### src/rtl/sweep_scheduler_if.sv
// rtl/sweep_scheduler_if.sv - control/status bundle between sweep host and sweep_scheduler
interface sweep_scheduler_if;
    logic       start;
    logic       stop;
    logic [3:0] port_mask;
    logic [7:0] repeat_count;
    logic       acq_ready;
    logic [1:0] switch_state;
    logic       state_change;
    logic       vna_trigger;
    logic       busy;
    logic       done;
    logic       timeout_err;
    logic [7:0] pass_count;

    modport master (
        output start, stop, port_mask, repeat_count, acq_ready,
        input  switch_state, state_change, vna_trigger, busy, done, timeout_err, pass_count
    );

    modport slave (
        input  start, stop, port_mask, repeat_count, acq_ready,
        output switch_state, state_change, vna_trigger, busy, done, timeout_err, pass_count
    );
endinterface

### src/rtl/sweep_scheduler.sv
// rtl/sweep_scheduler.sv - steps an RF switch through masked states and triggers a VNA sweep per state
module sweep_scheduler #(
    parameter logic [23:0] SETTLE_CYCLES  = 24'd500000,
    parameter logic [15:0] TRIG_CYCLES    = 16'd50,
    parameter logic [27:0] TIMEOUT_CYCLES = 28'd250000000
) (
    input  logic               clk_50,
    input  logic               rst,
    sweep_scheduler_if.slave   sif
);

    typedef enum logic [2:0] {IDLE, SWITCH, SETTLE, TRIG, WAIT_ACQ, NEXT} state_t;

    localparam logic [27:0] SETTLE_LAST  = 28'(SETTLE_CYCLES) - 28'd1;
    localparam logic [27:0] TRIG_LAST    = 28'(TRIG_CYCLES) - 28'd1;
    localparam logic [27:0] TIMEOUT_LAST = TIMEOUT_CYCLES - 28'd1;

    state_t      state, state_nxt;
    logic [27:0] cnt;
    logic [3:0]  mask_q;
    logic [7:0]  repeat_q;
    logic [1:0]  index_q, index_nxt;
    logic [7:0]  pass_q, pass_nxt, pass_inc;
    logic        timeout_q, timeout_nxt;
    logic        done_q, done_nxt;
    logic        load;
    logic [2:0]  higher;
    logic        acq_s1, acq_s2, acq_s3;
    logic        acq_edge;

    function automatic logic [1:0] lowest_bit(input logic [3:0] m);
        logic [1:0] r;
        r = 2'd0;
        for (int i = 3; i >= 0; i--) begin
            if (m[i]) r = 2'(i);
        end
        return r;
    endfunction

    // {found, index} of the nearest set bit strictly above cur
    function automatic logic [2:0] next_higher(input logic [3:0] m, input logic [1:0] cur);
        logic [2:0] r;
        r = 3'b000;
        for (int i = 3; i >= 0; i--) begin
            if (m[i] && (i > int'(cur))) r = {1'b1, 2'(i)};
        end
        return r;
    endfunction

    assign acq_edge = acq_s2 & ~acq_s3;
    assign higher   = next_higher(mask_q, index_q);
    assign pass_inc = pass_q + 8'd1;

    always_comb begin
        state_nxt   = state;
        index_nxt   = index_q;
        pass_nxt    = pass_q;
        timeout_nxt = timeout_q;
        done_nxt    = 1'b0;
        load        = 1'b0;
        case (state)
            IDLE: begin
                if (sif.start && (sif.port_mask != 4'd0)) begin
                    state_nxt   = SWITCH;
                    index_nxt   = lowest_bit(sif.port_mask);
                    pass_nxt    = 8'd0;
                    timeout_nxt = 1'b0;
                    load        = 1'b1;
                end
            end
            SWITCH:   state_nxt = SETTLE;
            SETTLE:   if (cnt == SETTLE_LAST) state_nxt = TRIG;
            TRIG:     if (cnt == TRIG_LAST) state_nxt = WAIT_ACQ;
            WAIT_ACQ: begin
                if (acq_edge) begin
                    state_nxt = NEXT;
                end else if (cnt == TIMEOUT_LAST) begin
                    state_nxt   = IDLE;
                    timeout_nxt = 1'b1;
                end
            end
            NEXT: begin
                if (higher[2]) begin
                    index_nxt = higher[1:0];
                    state_nxt = SWITCH;
                end else begin
                    pass_nxt = pass_inc;
                    if ((repeat_q != 8'd0) && (pass_inc == repeat_q)) begin
                        done_nxt  = 1'b1;
                        state_nxt = IDLE;
                    end else begin
                        index_nxt = lowest_bit(mask_q);
                        state_nxt = SWITCH;
                    end
                end
            end
            default: state_nxt = IDLE;
        endcase
        // abort leaves switch position and pass count frozen where they were
        if ((state != IDLE) && sif.stop) begin
            state_nxt   = IDLE;
            index_nxt   = index_q;
            pass_nxt    = pass_q;
            timeout_nxt = timeout_q;
            done_nxt    = 1'b0;
        end
    end

    always_ff @(posedge clk_50 or posedge rst) begin
        if (rst) begin
            state     <= IDLE;
            cnt       <= 28'd0;
            mask_q    <= 4'd0;
            repeat_q  <= 8'd0;
            index_q   <= 2'd0;
            pass_q    <= 8'd0;
            timeout_q <= 1'b0;
            done_q    <= 1'b0;
            acq_s1    <= 1'b0;
            acq_s2    <= 1'b0;
            acq_s3    <= 1'b0;
        end else begin
            state     <= state_nxt;
            cnt       <= ((state_nxt != state) || (state == IDLE)) ? 28'd0 : cnt + 28'd1;
            index_q   <= index_nxt;
            pass_q    <= pass_nxt;
            timeout_q <= timeout_nxt;
            done_q    <= done_nxt;
            acq_s1    <= sif.acq_ready;
            acq_s2    <= acq_s1;
            acq_s3    <= acq_s2;
            if (load) begin
                mask_q   <= sif.port_mask;
                repeat_q <= sif.repeat_count;
            end
        end
    end

    assign sif.switch_state = index_q;
    assign sif.state_change = (state == SWITCH);
    assign sif.vna_trigger  = (state == TRIG);
    assign sif.busy         = (state != IDLE);
    assign sif.done         = done_q;
    assign sif.timeout_err  = timeout_q;
    assign sif.pass_count   = pass_q;

endmodule

### src/flat_wrapper.sv
// flat-port wrapper written by rule: the top's interface ports become plain ports
module sweep_scheduler_flat 
#(
    parameter logic [23:0] SETTLE_CYCLES  = 24'd500000,
    parameter logic [15:0] TRIG_CYCLES    = 16'd50,
    parameter logic [27:0] TIMEOUT_CYCLES = 28'd250000000
)
  (clk_50, rst, sif_start, sif_stop, sif_port_mask, sif_repeat_count, sif_acq_ready, sif_switch_state, sif_state_change, sif_vna_trigger, sif_busy, sif_done, sif_timeout_err, sif_pass_count);
  sweep_scheduler_if sif_i ();
  input  logic clk_50;
  input  logic rst;
  input wire logic [$bits(sif_i.start)-1:0] sif_start;
  input wire logic [$bits(sif_i.stop)-1:0] sif_stop;
  input wire logic [$bits(sif_i.port_mask)-1:0] sif_port_mask;
  input wire logic [$bits(sif_i.repeat_count)-1:0] sif_repeat_count;
  input wire logic [$bits(sif_i.acq_ready)-1:0] sif_acq_ready;
  output wire logic [$bits(sif_i.switch_state)-1:0] sif_switch_state;
  output wire logic [$bits(sif_i.state_change)-1:0] sif_state_change;
  output wire logic [$bits(sif_i.vna_trigger)-1:0] sif_vna_trigger;
  output wire logic [$bits(sif_i.busy)-1:0] sif_busy;
  output wire logic [$bits(sif_i.done)-1:0] sif_done;
  output wire logic [$bits(sif_i.timeout_err)-1:0] sif_timeout_err;
  output wire logic [$bits(sif_i.pass_count)-1:0] sif_pass_count;
  assign sif_i.start = sif_start;
  assign sif_i.stop = sif_stop;
  assign sif_i.port_mask = sif_port_mask;
  assign sif_i.repeat_count = sif_repeat_count;
  assign sif_i.acq_ready = sif_acq_ready;
  assign sif_switch_state = sif_i.switch_state;
  assign sif_state_change = sif_i.state_change;
  assign sif_vna_trigger = sif_i.vna_trigger;
  assign sif_busy = sif_i.busy;
  assign sif_done = sif_i.done;
  assign sif_timeout_err = sif_i.timeout_err;
  assign sif_pass_count = sif_i.pass_count;
  sweep_scheduler #(.SETTLE_CYCLES(SETTLE_CYCLES), .TRIG_CYCLES(TRIG_CYCLES), .TIMEOUT_CYCLES(TIMEOUT_CYCLES)) u_core (.clk_50(clk_50), .rst(rst), .sif(sif_i));
endmodule
### config.mk
export PLATFORM = ihp-sg13g2
export DESIGN_NAME = sweep_scheduler_flat
export DESIGN_NICKNAME = d
export VERILOG_FILES = /design/src/rtl/sweep_scheduler_if.sv /design/src/rtl/sweep_scheduler.sv /design/src/flat_wrapper.sv
export SDC_FILE = /design/constraint.sdc
export NUM_CORES = 1
export LEC_CHECK = 0
export BUFFER_PORTS_ARGS = -buffer_cell sg13g2_buf_2
export CAP_MARGIN = 20
export CORE_ASPECT_RATIO = 1.4
export CORE_MARGIN = 25
export CORE_UTILIZATION = 50
export CTS_BUF_LIST = sg13g2_buf_16
export CTS_CLUSTER_DIAMETER = 120
export CTS_CLUSTER_SIZE = 4
export DETAILED_ROUTE_END_ITERATION = 16
export PLACE_DENSITY = 0.81
export SKIP_CTS_REPAIR_TIMING = 1
export SLEW_MARGIN = 40
export SYNTH_ARGS = -nofsm -noshare
export SYNTH_HDL_FRONTEND = slang
export SYNTH_SLANG_ARGS = --single-unit
### constraint.sdc
create_clock -name clk_50 -period 2.7 [get_ports clk_50]
set_input_delay 0.27 -clock clk_50 [delete_from_list [all_inputs] [get_ports clk_50]]
set_output_delay 0.27 -clock clk_50 [all_outputs]
set_load 0.05 [all_outputs]
; After elaboration in Yosys (flattened, before gate mapping)
; Index checks and enable logic that the tools add are counted.
[totals]
input_bits = 17
word_cells = 88
register_bits = 58
output_inout_bits = 15
[classes]
muxes = 38
n_reduce_logical = 16
n_eq_ne = 15
n_bitwise = 3
addsub = 2
n_lt_le_gt_ge = 3
[ops]
columns = operator, n
row1 = $mux W3, 10
row2 = $add A28 B1 Y28 const B, 1
row3 = $eq A28 B19 Y1 const B, 1
row4 = $eq A28 B28 Y1 const B, 1
row5 = $eq A28 B6 Y1 const B, 1
row6 = $mux W28, 1
row7 = $mux W2, 11
row8 = $pmux W3 S6, 1
row9 = $mux W8, 2
row10 = $pmux W8 S2, 1
row11 = $mux W1, 10
row12 = $add A8 B1 Y8 const B, 1
row13 = $eq A8 B8 Y1, 1
row14 = $reduce_and A4 Y1, 2
row15 = $reduce_bool A8 Y1, 1
row16 = $eq A3 B2 Y1 const B, 2
row17 = $eq A3 B3 Y1 const B, 2
row18 = $logic_and A1 B1 Y1, 6
row19 = $reduce_and A5 Y1, 1
row20 = $gt A2 B2 Y1 const A, 2
row21 = $ne A2 B1 Y1 const B, 2
row22 = $ne A2 B2 Y1 const B, 2
row23 = $pmux W2 S2, 1
row24 = $reduce_bool A2 Y1, 2
row25 = other kinds (11), 12

; Longest topological paths before layout
; Gate-level depths: netlist of run 1.
[logic_depth]
word_depth = 11
ltp_mapped = 8
ltp_nobuf = 6

; Worst setup path before layout of run 1
; No wires, ideal clock.
[synth_timing]
path_type = register to register
from = register u_core.state[1]
to = register u_core.pass_q[6], in the netlist u_core.sif.pass_count[6]
synth_period_minus_slack_ns = 1.487
setup_ns = 0.120
path_stages_with_launch = 8
arrival_time_ns = 1.367
t_required_ns = 2.580
setup_slack_ns = 1.213
path_buffers = 1
cell_sequence = dfrbpq_1 > nor2_1 > nand2_1 > nor3_1 > buf_1 > nor2_2 > a21o_1 > a21o_1
[synth_via]
elab_chain_cells = 4
word_cells_on_any_way = 10
classes_between = eq/ne: 3 / mux: 1 / bitwise: 1 / reduce/logical: 5
[synth_lines]
columns = element, line_no
row1 = from (decl), sweep_scheduler.sv:18  ; state_t state, state_nxt;
row2 = from (signal assigned), sweep_scheduler.sv:123  ; state <= state_nxt;
row3 = $reduce_bool A3 Y1, --
row4 = named net sif_busy, flat_wrapper.sv:20  ; output wire logic [$bits(sif_i.busy)-1:0] sif_busy;
row5 = $logic_and A1 B1 Y1, sweep_scheduler.sv:100  ; if ((state != IDLE) && sif.stop) begin
row6 = $not A1 Y1 (no source line), --
row7 = $reduce_and A4 Y1 (no source line), --
row8 = to (signal assigned), sweep_scheduler.sv:126  ; pass_q <= pass_nxt;
row9 = to (decl), sweep_scheduler.sv:23  ; logic [7:0] pass_q, pass_nxt, pass_inc;
; The timed path passes the listed nets, and every way through them passes these cells.
; A chain may end at the register's enable or synchronous reset.

; Worst setup path in the final report of run 1
[layout_timing]
from = register u_core.state[1]
to = register u_core.cnt[4]
[layout_via]
elab_chain_cells = 7
word_cells_on_any_way = 18
classes_between = eq/ne: 6 / mux: 8 / reduce/logical: 4
[layout_lines]
columns = element, line_no
row1 = $mux W3, sweep_scheduler.sv:77  ; end else if (cnt == TIMEOUT_LAST) begin
row2 = $mux W3, sweep_scheduler.sv:75  ; if (acq_edge) begin
row3 = $pmux W3 S6, sweep_scheduler.sv:61  ; case (state)
row4 = $mux W3, sweep_scheduler.sv:100
row5 = $ne A3 B3 Y1, sweep_scheduler.sv:124  ; cnt <= ((state_nxt != state) || (state == IDLE)) ? 28'd0 : cnt + 28'd1;
row6 = $logic_or A1 B1 Y1 *, sweep_scheduler.sv:124
row7 = $mux W28 *, sweep_scheduler.sv:124
row8 = to (signal assigned), sweep_scheduler.sv:124
row9 = to (decl), sweep_scheduler.sv:19  ; logic [27:0] cnt;
; Every way passes the cells marked *; elsewhere a longest branch is shown, timed or not.

==> results of run 1 <==
[metrics by stage]
step | instance area [µm²] | hold WS, ps | power [W]
after floorplan | 5780 | 184 | 0.00158
after global placement | 6100 | 184 | 0.00165
after detailed placement | 6100 | 184 | 0.00166
after CTS | 6910 | 133 | 0.00291
after global routing | 6910 | 140 | 0.00299
final | 6910 | 151 | 0.00288
[power by group]
group	internal, W	total, W	switching, W
clock network	0.000912	0.00123	0.000318
logic	0.000136	0.000299	0.000163
registers	0.00129	0.00135	0.0000689
[worst register-to-register path, stage delays in order, from the launching register on]
cell      delay, ps
dfrbpq_1        230
nor2_1          140
nand2_1         110
nor3_1          410
nor4_1          180
a21oi_2         180
buf_1           180
buf_1           180
nor2_1           60
[flip-flops by register name, summed over array words and instances (netlist names), 2 cells and up]
| name | count |
|---|---|
| u_core.cnt | 28 |
| u_core.state | 3 |
| u_core.mask_q | 4 |
| u_core.repeat_q | 8 |
| u_core.sif.switch_state | 2 |
| u_core.sif.pass_count | 8 |
[layout by cell type (no fill, tap or decap), types with 8 or more instances in the layout]
master / n
nor2_1: 49
o21ai_1: 25
nor2b_1: 11
a21oi_1: 8
nand2b_1: 15
xor2_1: 13
buf_16: 17
buf_1: 20
mux2_1: 13
nand2_1: 30
xnor2_1: 20
buf_2: 31
nand4_1: 11
dfrbpq_1: 58
nor3_1: 14
inv_1: 19
nor4_1: 16
nand3_1: 9
[final cells by class]
| cell class | count | area share [%] |
|---|---|---|
| clock buffers | 17 | 11.2 |
| multi-input cells | 268 | 40.0 |
| clock inverters | 6 | 0.473 |
| inverters | 13 | 1.02 |
| repair buffers | 51 | 6.17 |
| flip-flops and latches | 58 | 41.1 |
[per-layer routing]
metal   wire length [µm]  GRT usage (%)  vias up
Metal1                 -              -     1377
Metal2              6050           18.4     1199
Metal3              3580           7.49      115
Metal4               628          0.112        4
Metal5                30              0        -
[path summary, 6_finish.rpt]
| kind | slack, ps | start | end |
|---|---|---|---|
| setup reg to reg | 900 | u_core.state[1] | u_core.cnt[4] |
| hold reg to reg | 190 | u_core.acq_s1 | u_core.acq_s2 |
| max in group asynchronous | 1670 | rst | u_core.cnt[12] |
| setup / recovery | 900 | u_core.state[1] | u_core.cnt[4] |
| min in group asynchronous | 450 | rst | u_core.mask_q[1] |
| hold / removal | 150 | sif_acq_ready | u_core.acq_s1 |
[logic make-up after synthesis]
logic type      after synthesis  synth area share [%]
simple gates                184                  29.2
flops                        58                  49.2
compound gates               38                  6.24
xor+xnor                     33                  8.29
buf+inv                      21                  3.01
mux                          13                  4.08
==> key figures, run 1 <==
Run
  – Max-cap viol count: 0

Timing
  – Pins over their slew limit: 0
  – # setup viols final: 0
  – Setup TNS: 0 ps
  – Final setup skew: 8.21 ps
  – Final worst setup slack: ~900 ps
  – Fin. Hold Viols: 0
  – RSZ-0062 raised after global routing: false
  – Final min period: 1800 ps
  – Worst slew pin tran: 474 ps
  – Slew HR: 81.1%
  – Max Clk Rate: about 560 MHz
  – Fin crit share: 66.7%
  – Max-fanout violation count: 1

CTS
  – TritonCTS clock tree: done
  – Worst-Skew Late Latency: 210 ps
  – Reg clk slew, reported paths: 20 ps
  – Total number of H-tree levels: 4
  – Cts bufs inserted: 17
  – Clock sink total: 58
  – Clock Tree Root: buf_16
  – Max Root-Sink Buffers: 2

Critical path
  – Crit Path Category: flop to flop
  – CP bufs+invs: 2
  – Cell depth of the worst flop-to-flop path: 8
  – Delay-heaviest family, CP: simple AND/OR/NAND/NOR gates
  – WP data arrival: 1890 ps
  – Startpoint type of the worst setup path: flop
  – Crit-path cells: nor2_1 -> nand2_1 -> nor3_1 -> nor4_1 -> a21oi_2 -> buf_1 -> buf_1 -> nor2_1
  – CP Depth: 8
  – CP max stage cell: nor3_1
  – Crit path capture type: flop
  – Crit-path max FO: 8
  – CP required: approximately 2800 ps
  – CP max stage delay: 410 ps

Floorplanning
  – Row count: 33
  – Die area: approximately 0.025 mm²
  – Die height: approximately 180 µm
  – I/O Pins: 32
  – Initial Util: 51.4%
  – Die width: 141 µm
  – TAP cells: 0
  – Core area: between 0.01 and 0.015 mm²

Final layout
  – Diode count: 0
  – Finished Core Util: between 60 and 70%
  – Filler cells: 572
  – Fin nets: between 400 and 500
  – Area delta synth->final: 19.5%
  – Fraction of layout cells with a size suffix above 1: roughly 14%
  – Final Non-Filler Cells: 413
  – Reg area: around 0.0028 mm²
  – Area of the multi-input gates: around 0.0028 mm²

Pwr
  – Pleak: 317 nW
  – Power Dens Cells: around 420 mW/mm²
  – VDD IR max: just under 0.003 V

Logic synthesis
  – Syn_nets: 364
  – Post-synthesis register bit count: between 50 and 60
  – Warnings, synthesis: 1
  – Synth top area share: 49.2%
  – Mapped Area: 0.00578 mm²
  – Post-Syn Area per Cell: 16.7 µm²
  – Sequential share of the synthesized area: 49.2%
  – Synth area leader: dfrbpq_1
  – Gate Count Post-Synth: 347
  – Unique masters post-synth: 34
  – Top cells by count, synth: dfrbpq_1 (58), nor2_1 (49), nand2_1 (30)
  – Most common cell in the synthesized netlist: dfrbpq_1
  – Synth Flop Type: dfrbpq_1
  – Area contributors post-synth: dfrbpq_1 (49%), nor2_1 (6.2%), xnor2_1 (5.0%)

Routing
  – Via count: approximately 2700
  – Initial DRC count: roughly 240
  – Wire per inst: 24.9 µm
  – Routed WL: 10.3 mm
  – Drt first pass iters: 4
  – Post-DRT Antenna Nets: 0
  – Via-per-instance ratio: 6.53
  – Drt drc: 0

Outcome
  – Failing checks: max-fanout violations
  – Status: complete, but fails checks

GRT
  – Vias in the first global route: 2596
  – Largest net degree at the start of global routing: 17
  – First-pass GRT wire length: between 15 and 20 mm
  – Tot GR Track Use: ~6.2%
  – Antenna violations before repair: 0
  – Gr ovfl total: 0

Min path
  – Hold Path Class: input pin to flop
  – Hold depth: 1

Place
  – # placed instances: 390
  – DP HPWL: roughly 7.8 mm
  – Port Buffers: 31
  – Final weighted congestion in routability-driven placement: 0.502
  – Dpl ws: roughly 960 ps
Note: power is estimated with default switching activity, not from simulation.
==> run 2: changes to the inputs <==
--- a/config.mk
+++ b/config.mk
@@ -5,6 +5,7 @@
 export SDC_FILE = /design/constraint.sdc
 export NUM_CORES = 1
 export LEC_CHECK = 0
+export ABC_AREA = 1
 export BUFFER_PORTS_ARGS = -buffer_cell sg13g2_buf_2
 export CAP_MARGIN = 20
 export CORE_ASPECT_RATIO = 1.4
==> constraint.sdc (replaced) <==
create_clock -name clk_50 -period 1.69 [get_ports clk_50]
set_input_delay 0.169 -clock clk_50 [delete_from_list [all_inputs] [get_ports clk_50]]
set_output_delay 0.169 -clock clk_50 [all_outputs]
set_load 0.05 [all_outputs]
==> run 2 against run 1 <==
  * The flow finishes with violations (max-fanout violations, negative setup slack)
  * Non-clock buffer count increased by 65
  * Largest cell class unchanged
  * Synthesized cell count up 1.4%
  * Worst setup slack got worse by 1100 ps
  * Combinational power grew to 3.6 times the previous value
  * Critical path depth is 9 higher
==> key figures, run 2 <==
Critical path
  – Crit-path cells: nand3_1 -> nor2_2 -> nand2_2 -> buf_1 -> xnor2_1 -> xnor2_1 -> nor3_2 -> nand4_1 -> buf_2 -> nand2_2 -> a21oi_2 -> nand2_1 -> nand2_1 -> nor2_2 -> inv_4 -> buf_8 -> nor3_1 (was nor2_1 -> nand2_1 -> nor3_1 -> nor4_1 -> a21oi_2 -> buf_1 -> buf_1 -> nor2_1)
  – CP required: 1760 ps (was 2790 ps)
  – CP max stage cell: dfrbpq_2 (was nor3_1)
  – CP max stage delay: 180 ps (was 410 ps)
  – Delay-heaviest family, CP: simple AND/OR/NAND/NOR gates (unchanged)
  – Crit Path Category: flop to flop (unchanged)
  – CP bufs+invs: 4 (was 2)
  – Startpoint type of the worst setup path: flop (unchanged)
  – Crit path capture type: flop (unchanged)
  – WP data arrival: 1980 ps (was 1890 ps)
  – Crit-path max FO: 7 (was 8)

Timing
  – Worst slew pin tran: 306 ps (was 474 ps)
  – Pins over their slew limit: 0 (unchanged)
  – Setup TNS: -5530 ps (was 0 ps)
  – Post-Route Hold Slack: 48.9 ps (was 151 ps)
  – Max Clk Rate: 523 MHz (was 555 MHz)
  – Final worst setup slack: -222 ps (was 899 ps)
  – Slew HR: 87.8% (was 81.1%)
  – Final min period: 1910 ps (was 1800 ps)
  – # setup viols final: 30 (was 0)
  – Max-fanout violation count: 1 (unchanged)
  – Fin crit share: 113% (was 66.7%)
  – Final setup skew: 3.99 ps (was 8.21 ps)
  – RSZ-0062 raised after global routing: true (was false)
  – Fin. Hold Viols: 0 (unchanged)

Logic synthesis
  – Most common cell in the synthesized netlist: dfrbpq_1 (unchanged)
  – Top cells by count, synth: dfrbpq_1 (58), inv_1 (54), nor2_1 (52) (was dfrbpq_1 (58), nor2_1 (49), nand2_1 (30))
  – Sequential share of the synthesized area: 52.8% (was 49.2%)
  – Synth top area share: 52.8% (was 49.2%)
  – Post-synthesis register bit count: 58 (unchanged)
  – Area contributors post-synth: dfrbpq_1 (53%), nor2_1 (7.0%), nor3_1 (6.2%) (was dfrbpq_1 (49%), nor2_1 (6.2%), xnor2_1 (5.0%))
  – Gate Count Post-Synth: 352 (was 347)
  – Syn_nets: 369 (was 364)
  – Post-Syn Area per Cell: 15.3 µm² (was 16.7 µm²)
  – Synth area leader: dfrbpq_1 (unchanged)
  – Synth Flop Type: dfrbpq_1 (unchanged)
  – Warnings, synthesis: 1 (unchanged)
  – Unique masters post-synth: 25 (was 34)
  – Mapped Area: 0.00539 mm² (was 0.00578 mm²)

Routing
  – Wire per inst: 22.7 µm (was 24.9 µm)
  – Metal4 WL post-DR: 766 µm (was 628 µm)
  – Initial DRC count: 181 (was 236)
  – Via-per-instance ratio: 5.74 (was 6.53)
  – Drt drc: 0 (unchanged)
  – Drt first pass iters: 4 (unchanged)
  – Metal2 WL: 6.69 mm (was 6.05 mm)
  – Post-DRT Antenna Nets: 0 (unchanged)
  – Routed WL: 11.2 mm (was 10.3 mm)
  – Via count: 2839 (was 2695)
  – Metal3 Wirelength: 3.77 mm (was 3.58 mm)

Pwr
  – Total power: 0.00534 W (was 0.00288 W)
  – VDD IR max: 0.00694 V (was 0.00290 V)
  – Pleak: 254 nW (was 317 nW)
  – Power Dens Cells: 722 mW/mm² (was 417 mW/mm²)

Outcome
  – Failing checks: max-fanout violations, negative setup slack (was max-fanout violations)
  – Status: complete, but fails checks (unchanged)

Floorplanning
  – Die height: 173 µm (was 177 µm)
  – Die width: 138 µm (was 141 µm)
  – Core area: 0.0105 mm² (was 0.0113 mm²)
  – Die area: 0.0238 mm² (was 0.0250 mm²)
  – Row count: 32 (was 33)
  – I/O Pins: 32 (unchanged)
  – TAP cells: 0 (unchanged)
  – Initial Util: 51.2% (was 51.4%)

GRT
  – Metal2 Use GR: 18.6% (was 18.4%)
  – Largest net degree at the start of global routing: 17 (unchanged)
  – Gr ovfl total: 0 (unchanged)
  – GR peak layer: Metal2 (unchanged)
  – Metal4 usage in global routing: 0.138% (was 0.112%)
  – Vias in the first global route: 2628 (was 2596)
  – Antenna violations before repair: 0 (unchanged)
  – First-pass GRT wire length: 16.8 mm (was 17.0 mm)
  – Tot GR Track Use: 6.24% (was 6.17%)
  – Global Route Metal3 Usage: 7.78% (was 7.49%)

Final layout
  – Fin nets: 499 (was 426)
  – Reg with most FFs: u_core.cnt (unchanged)
  – Max reg flops: 28 (unchanged)
  – Finished Core Util: 70.4% (was 61.4%)
  – Diode count: 0 (unchanged)
  – Fraction of layout cells with a size suffix above 1: 22.4% (was 13.6%)
  – Most frequent cells in the layout: buf_1 (74), inv_1 (68), dfrbpq_1 (53), nor2_1 (47), buf_2 (38) (was dfrbpq_1 (58), nor2_1 (49), buf_2 (31), nand2_1 (30), o21ai_1 (25))
  – Area delta synth->final: 37.3% (was 19.5%)
  – Commonest non-fill, non-tap cell in the layout: buf_1 (was dfrbpq_1)

CTS
  – Max Root-Sink Buffers: 2 (unchanged)
  – Clock sink total: 58 (unchanged)
  – Cts bufs inserted: 17 (unchanged)
  – Reg clk slew, reported paths: 20 ps (about the same)
  – TritonCTS clock tree: done (unchanged)
  – Clock Tree Root: buf_16 (unchanged)
  – Worst-Skew Late Latency: 210 ps (about the same)
  – Total number of H-tree levels: 4 (unchanged)

Min path
  – Hold Path Class: input pin to flop (unchanged)

Place
  – Dpl ws: -185 ps (was 963 ps)
  – Port Buffers: 31 (unchanged)
  – DP HPWL: 8.06 mm (was 7.78 mm)
  – Final weighted congestion in routability-driven placement: 0.498 (was 0.502)

Run
  – Max-cap viol count: 0 (unchanged)
## run 2: changes by cell type after synthesis, moves of 6 or more
cell	before	now
and4_1	7	0
nand2b_1	15	4
nor4_1	16	6
nor2b_1	11	5
xnor2_1	20	10
xor2_1	13	4
nand2_1	30	42
nor3_1	14	37
o21ai_1	25	18
inv_1	13	54
## run 2: report_power, final
group | internal (W) | total (W) | switching (W)
clock network | 0.00147 | 0.00201 | 0.000540
logic | 0.000433 | 0.00107 | 0.000641
registers | 0.00215 | 0.00225 | 0.000104
total | 0.00405 | 0.00534 | 0.00129
## run 2: routing by layer
metal / part of all wire (%) / vias up
Metal2: 60 / 1252
Metal3: 34 / 106
Metal1: - / 1481
Metal4: 6.8 / 0
Metal5: 0 / -
## run 2: layout make-up
type	instances	area [µm²]
Sequential cell	58	2850
Fill cell	449	3120
Clock buffer	17	771
Multi-Input combinational cell	234	2430
Inverter	55	307
Timing Repair Buffer	116	958
Clock inverter	15	81.6
## run 2: final timing paths
| kind | slack (ps) | cells past startpoint | from | endpoint |
|---|---|---|---|---|
| setup / recovery | -220 | 17 | u_core.sif.pass_count[0] | u_core.cnt[20] |
| hold / removal | 50 | 1 | sif_acq_ready | u_core.acq_s1 |
| setup reg to reg | -220 | 17 | u_core.sif.pass_count[0] | u_core.cnt[20] |
| hold reg to reg | 190 | 0 | u_core.acq_s1 | u_core.acq_s2 |
| max in group asynchronous | 910 | 4 | rst | u_core.mask_q[2] |
| min in group asynchronous | 260 | 2 | rst | u_core.cnt[2] |
## run 2: cells by family (layout without fill, tap and decap cells)
family                 after synthesis  after routing  share of synthesized area, %
buffers and inverters               60            203                          6.27
AO/OA/AOI/OAI                       32             32                          5.49
flip-flops                          58             58                          52.8
XOR/XNOR                            14             14                          3.77
AND/OR/NAND/NOR                    179            179                          28.7
multiplexers                         9              9                          3.03
## run 2: through the flow
stage | cell area [µm²] | cells
2_1_floorplan | 5550 | 352
3_3_place_gp | 6260 | 446
3_5_place_dp | 6260 | 446
4_1_cts | 7110 | 478
5_1_grt | 7390 | 495
6_report | 7390 | 495
